File: config.mk
export PLATFORM = ihp-sg13g2
export DESIGN_NAME = fft_twiddle_sequencer
export DESIGN_NICKNAME = d
export VERILOG_FILES = /design/src/rtl/fft_twiddle_sequencer.sv
export SDC_FILE = /design/constraint.sdc
export NUM_CORES = 1
export LEC_CHECK = 0
export ABC_AREA = 0
export BUFFER_PORTS_ARGS = -buffer_cell sg13g2_buf_2
export CORE_UTILIZATION = 50
export DETAILED_ROUTE_END_ITERATION = 10
export PLACE_DENSITY_LB_ADDON = 0.05
export SYNTH_ARGS = -nofsm -noshare
export SYNTH_HDL_FRONTEND = slang
export SYNTH_SLANG_ARGS = --single-unit
File: constraint.sdc
create_clock -name clk -period 1.98 [get_ports clk]
set_input_delay 0.297 -clock clk [delete_from_list [all_inputs] [get_ports clk]]
set_output_delay 0.297 -clock clk [all_outputs]
set_load 0.02 [all_outputs]
File: src/rtl/fft_twiddle_sequencer.sv
// Generic FIFO: registered storage, head presented combinationally from memory.
// Latency: a word written on edge N is visible at rd_dat after edge N.
// Backpressure: holds the head while rd_rdy is low; a push into a full FIFO is accepted only with a same-cycle pop.
module sync_fifo #(
  parameter int W     = 8,
  parameter int DEPTH = 2,
  parameter int AW    = (DEPTH > 1) ? $clog2(DEPTH) : 1,
  parameter int CW    = $clog2(DEPTH + 1)
) (
  input  logic          clk,
  input  logic          rst,
  input  logic          wr_vld,
  input  logic [W-1:0]  wr_dat,
  output logic          rd_vld,
  input  logic          rd_rdy,
  output logic [W-1:0]  rd_dat,
  output logic [CW-1:0] cnt
);

  logic [W-1:0]  mem [DEPTH];
  logic [AW-1:0] wr_ptr, rd_ptr;
  logic [CW-1:0] cnt_q;
  logic          push, pop;

  assign rd_vld = (cnt_q != '0);
  assign pop    = rd_vld && rd_rdy;
  assign push   = wr_vld && ((cnt_q != CW'(DEPTH)) || pop);
  assign rd_dat = mem[rd_ptr];
  assign cnt    = cnt_q;

  // Storage, pointers and occupancy; the memory is cleared so an empty FIFO presents zeros.
  always_ff @(posedge clk or posedge rst) begin
    if (rst) begin
      for (int i = 0; i < DEPTH; i++) mem[i] <= '0;
      wr_ptr <= '0;
      rd_ptr <= '0;
      cnt_q  <= '0;
    end else begin
      if (push) begin
        mem[wr_ptr] <= wr_dat;
        wr_ptr      <= (wr_ptr == AW'(DEPTH - 1)) ? '0 : wr_ptr + 1'b1;
      end
      if (pop) rd_ptr <= (rd_ptr == AW'(DEPTH - 1)) ? '0 : rd_ptr + 1'b1;
      case ({push, pop})
        2'b10:   cnt_q <= cnt_q + 1'b1;
        2'b01:   cnt_q <= cnt_q - 1'b1;
        default: cnt_q <= cnt_q;
      endcase
    end
  end

endmodule

// FFT twiddle sequencer: walks stage/butterfly, reads the twiddle ROMs, streams pairs out.
// Latency: first tw_valid two edges after the start edge, then one pair per cycle.
// Backpressure: at most two reads outstanding (FIFO + in flight); tw_ready low freezes issue and output.
module fft_twiddle_sequencer #(
  parameter int LOG2N  = 6,
  parameter int DATA_W = 16,
  parameter int ADDR_W = LOG2N - 1
) (
  input  logic              clk,
  input  logic              rst,
  input  logic              start,
  output logic              busy,
  output logic              done,
  output logic [ADDR_W-1:0] rom_addr,
  input  logic [DATA_W-1:0] rom_re_data,
  input  logic [DATA_W-1:0] rom_im_data,
  output logic              tw_valid,
  input  logic              tw_ready,
  output logic [DATA_W-1:0] tw_re,
  output logic [DATA_W-1:0] tw_im,
  output logic [2:0]        tw_stage,
  output logic              tw_last
);

  localparam int          BW   = LOG2N - 1;
  localparam logic [BW-1:0] BMAX = '1;
  localparam logic [2:0]  SMAX = 3'(LOG2N - 1);

  typedef enum logic [1:0] {IDLE, RUN, DRAIN, DONE} state_t;

  typedef struct packed {
    logic [DATA_W-1:0] re;
    logic [DATA_W-1:0] im;
    logic [2:0]        stage;
    logic              last;
  } tw_t;

  localparam int TW_W = $bits(tw_t);

  state_t            state_q, state_d;
  logic [2:0]        s_q;
  logic [BW-1:0]     b_q;
  logic [ADDR_W-1:0] addr_q, issue_addr;
  logic [2:0]        shamt;
  logic [BW-1:0]     bmask, shifted;
  logic [2:0]        occ;
  logic              issue, last_issue, pop;
  logic              inf_vld, inf_last;
  logic [2:0]        inf_stage;
  logic [1:0]        fifo_cnt;
  tw_t               wr_word, head;

  assign pop = tw_valid && tw_ready;

  // Twiddle address: keep the low s bits of b and scale them up to the ROM's full index range.
  always_comb begin
    shamt      = SMAX - s_q;
    bmask      = BMAX >> shamt;
    shifted    = (b_q & bmask) << shamt;
    issue_addr = ADDR_W'(shifted);
  end

  // The ROM registers rom_addr itself, so the issued address is driven straight through
  // on the issue cycle and the held copy is shown otherwise.
  assign rom_addr = issue ? issue_addr : addr_q;

  // State register.
  always_ff @(posedge clk or posedge rst) begin
    if (rst) state_q <= IDLE;
    else     state_q <= state_d;
  end

  // Next state, issue decision and status outputs; a pop this cycle frees a slot for the next read.
  always_comb begin
    state_d    = state_q;
    busy       = (state_q != IDLE);
    done       = (state_q == DONE);
    occ        = {1'b0, fifo_cnt} + {2'b00, inf_vld};
    issue      = (state_q == RUN) && (occ < (3'd2 + {2'b00, pop}));
    last_issue = issue && (s_q == SMAX) && (b_q == BMAX);
    case (state_q)
      IDLE:    if (start) state_d = RUN;
      RUN:     if (last_issue) state_d = DRAIN;
      DRAIN:   if (!inf_vld && ((fifo_cnt == 2'd0) || ((fifo_cnt == 2'd1) && pop))) state_d = DONE;
      DONE:    state_d = IDLE;
      default: state_d = IDLE;
    endcase
  end

  // Stage/butterfly counters and held address; counters wrap to zero after the final read.
  always_ff @(posedge clk or posedge rst) begin
    if (rst) begin
      s_q    <= '0;
      b_q    <= '0;
      addr_q <= '0;
    end else if (issue) begin
      addr_q <= issue_addr;
      if (b_q == BMAX) begin
        b_q <= '0;
        s_q <= (s_q == SMAX) ? 3'd0 : s_q + 3'd1;
      end else begin
        b_q <= b_q + 1'b1;
      end
    end
  end

  // In-flight tag for the read whose data the ROM presents next cycle.
  always_ff @(posedge clk or posedge rst) begin
    if (rst) begin
      inf_vld   <= 1'b0;
      inf_stage <= '0;
      inf_last  <= 1'b0;
    end else begin
      inf_vld   <= issue;
      inf_stage <= s_q;
      inf_last  <= last_issue;
    end
  end

  assign wr_word.re    = rom_re_data;
  assign wr_word.im    = rom_im_data;
  assign wr_word.stage = inf_stage;
  assign wr_word.last  = inf_last;

  sync_fifo #(.W(TW_W), .DEPTH(2)) u_fifo (
    .clk    (clk),
    .rst    (rst),
    .wr_vld (inf_vld),
    .wr_dat (wr_word),
    .rd_vld (tw_valid),
    .rd_rdy (tw_ready),
    .rd_dat (head),
    .cnt    (fifo_cnt)
  );

  assign tw_re    = head.re;
  assign tw_im    = head.im;
  assign tw_stage = head.stage;
  assign tw_last  = head.last;

endmodule

==> flow_summary.ini <==
[logic_synthesis]
synth_xor_area_share_pct = 1.47
yosysWarnings = 1
yosysTopAreaCellShare_pct = 59.4
yosysUniqueCellTypes = 26
synth-seq-cells = 96
syn_inst = 298
yosys.area_share.simple_pct = 4.81
synth_comb_area_leader = multiplexers
synth_mux_area_share_pct = 27.3
syn_nets = 334
ys_seq_area_share_pct = 59.4
synthTopCellsByArea = dfrbpq_1 59%, mux2_1 27%, buf_16 3.4%
synth_compound_gate_area_share_pct = 1.81
syn_area_um2 = 7920
avgSynthCellArea_um2 = 26.6
yosys.area.top_type = dfrbpq_1

[setup_path]
cp.arrival_ns = 1.47
worstSetupStartpointType = flip-flop
crit_path_start = inf_vld
crit_fanout = 6
critPathKind = reg -> out
ff2ff_setup_slack_ns = 0.65
worstPathCellList = nor2b_1 -> o21ai_1 -> nand3_1 -> mux2_1 -> buf_2
critPathRequiredTime_ns = 1.68
critPathMaxStageDelay_ns = 0.34
critPathSlowestCell = nand3_1
setup.worst_path.end_class = output pin
worstReg2RegStart = u_fifo.cnt[1]

[sta]
rsz0062_at_grt = no
period_share_pct = 89.2
fmax_mhz = 566
hold_viol_final = 0
tns_ns = 0
tightest_slew_ns = 0.328
slew_headroom_pct = 86.9
finalMaxSlewViolations = 0
fin_crit_ns = 1.77
finalSetupViolations = 0
drv_fanout = 1
finClkSkew_ns = 0.00262

[cts]
cts_tree = done
htree_num_levels = 4
clock_latency_ns = 0.33
cts_sinks = 96
clkTransAtPathRegs_ns = 0.03
postCtsHoldBufs = 0
clockBufferDepth = 2
cts_resized = 0
root_buffer = buf_4
cts_setup_buffers = 0
cts_made_buffers = 17

[die]
pin_count = 80
dieArea_um2 = 25900
core_um2 = 15200
rows = 32
num_tap_cells = 0
fp.dieH_um = 161
die_w_um = 161
start_util_pct = 52.3

[power]
share_comb_of_total_power_pct = 33.1
power.leakage_nw = 450
irDropWorstVdd_mv = 11.9
swShare_pct = 24.1
cellPowerDensity_nw_per_um2 = 862
internal_power_mw = 5.84
p_seq_share_pct = 53.3
power.switching_mw = 1.86
clock_power_share_pct = 13.6

[global_routing]
grtUsageTotal_pct = 6.46
grt.metal2_usage_pct = 15.6
grt_start_max_net_pins = 17
antenna_found_initial = 0
first_global_vias = 2900
use_metal3_pct = 10.8
use_metal4_pct = 0
grt_overflow = 0
grt_pass1_wl_mm = 18.9
busiest_layer = Metal2

[placed_design]
port_buffers = 79
hpwl_mm = 9.07
gp_congestion = 0.491

[drt]
vias_per_cell = 5.94
dr_total_vias = 2477
ant_nets = 0
first_iter_violations = 57
wl_per_cell_um = 28.6
drtPass1Iterations = 4
route.detailed.drc = 0
wirelength_mm = 11.9

[layout]
seqCellArea_um2 = 4700
antenna_cells = 0
multi_input_area_um2 = 2800
area_growth_pct = 12.7
final_nets = 455
drive_above_1_share_pct = 24.0
fin_util_pct = 58.9
num-fill-cells = 770

[run_status]
violations = max-fanout violations
status = finished with violations

[job]
max_cap_violations = 0

[hold_path]
hold_path.startpoint = rom_re_data[2]
hp-class = in -> reg
-- cell usage in the layout (no fill, tap or decap) --
cell / instances
nand2_1: 4
inv_1: 6
a221oi_1: 2
mux2_1: 119
o21ai_1: 7
xnor2_1: 8
buf_1: 35
and2_1: 8
nand2b_1: 2
and4_1: 3
nor2b_1: 4
buf_4: 1
dfrbpq_1: 96
nor2_1: 5
buf_2: 81
a21o_1: 1
nand3b_1: 1
nand4_1: 6
inv_2: 1
nor3_1: 1
a21oi_1: 3
or2_1: 3
nor2b_2: 1
nand3_1: 2
buf_8: 16
a22oi_1: 1
-- cell families (layout without fill, tap and decap cells) --
family                 count (synthesis)  in the layout
AO/OA/AOI/OAI                         14             14
flip-flops                            96             96
buffers and inverters                 21            140
AND/OR/NAND/NOR                       40             40
multiplexers                         119            119
XOR/XNOR                               8              8
-- synth_stat cells --
master / n
nor2b_2: 1
xnor2_1: 8
a22oi_1: 1
nand2b_1: 2
a21o_1: 1
nand2_1: 4
o21ai_1: 7
nand4_1: 6
buf_16: 6
and2_1: 8
nand3_1: 2
or2_1: 3
inv_1: 7
buf_2: 4
mux2_1: 119
a221oi_1: 2
nand3b_1: 1
nor2b_1: 4
buf_4: 1
dfrbpq_1: 96
a21oi_1: 3
nor2_1: 5
and4_1: 3
nor3_1: 1
buf_8: 2
buf_1: 1
-- per-stage QoR --
stage / hold WS [ns] / power (mW) / worst slack, ns / instance area, µm² / instances
global route: 0.128 / 8.09 / 0.0813 / 8920 / 417
finish: 0.162 / 7.69 / 0.214 / 8920 / 417
floorplan: 0.228 / 6.21 / 0.636 / 7920 / 298
CTS: 0.146 / 7.79 / 0.190 / 8920 / 417
global placement: 0.257 / 6.68 / 0.462 / 8530 / 400
detailed placement: 0.259 / 6.72 / 0.432 / 8530 / 400
-- worst paths after layout --
kind,to,cells past startpoint
setup / recovery,rom_addr[2],5
hold / removal,u_fifo.mem[58],2
setup reg to reg,u_fifo.mem[19],6
hold reg to reg,inf_stage[2],0
max in group asynchronous,u_fifo.mem[40],5
min in group asynchronous,inf_stage[0],2
-- state kept, by name, summed over array words and instances, names as in the netlist, 2 cells and up --
name / cells
u_fifo.mem: 72
addr_q: 5
b_q: 5
inf_stage: 3
s_q: 3
state_q: 2
u_fifo.cnt: 2
-- power by group through the flow --
stage	registers, mW	logic (mW)	clock network, mW
after floorplan	4.01	2.19	0
after global placement	4.12	2.56	0
after detailed placement	4.13	2.59	0
after CTS	4.11	2.60	1.08
after global routing	4.17	2.77	1.15
final	4.10	2.55	1.05
-- worst max-delay path, delay by kind of cell (launching register included) --
family,cells,cell delay [ns]
AO/OA/AOI/OAI,1,0.17
flip-flops,1,0.21
multiplexers,1,0.22
buffers and inverters,1,0.10
AND/OR/NAND/NOR,2,0.44
-- cell type report --
class	instances	area share, %
timing repair buffer	116	11.1
inverter	7	0.447
clock buffer	17	4.39
multi-input combinational	181	31.4
sequential	96	52.7
-- routing by layer --
layer / wire [µm] / up-vias / share of wire (%)
Metal2: 6240 / 1088 / 52
Metal3: 5590 / 13 / 47
Metal5: 0 / - / 0
Metal4: 92 / 0 / 0.77
Metal1: - / 1376 / -
Power figures use the tool's default switching activity.
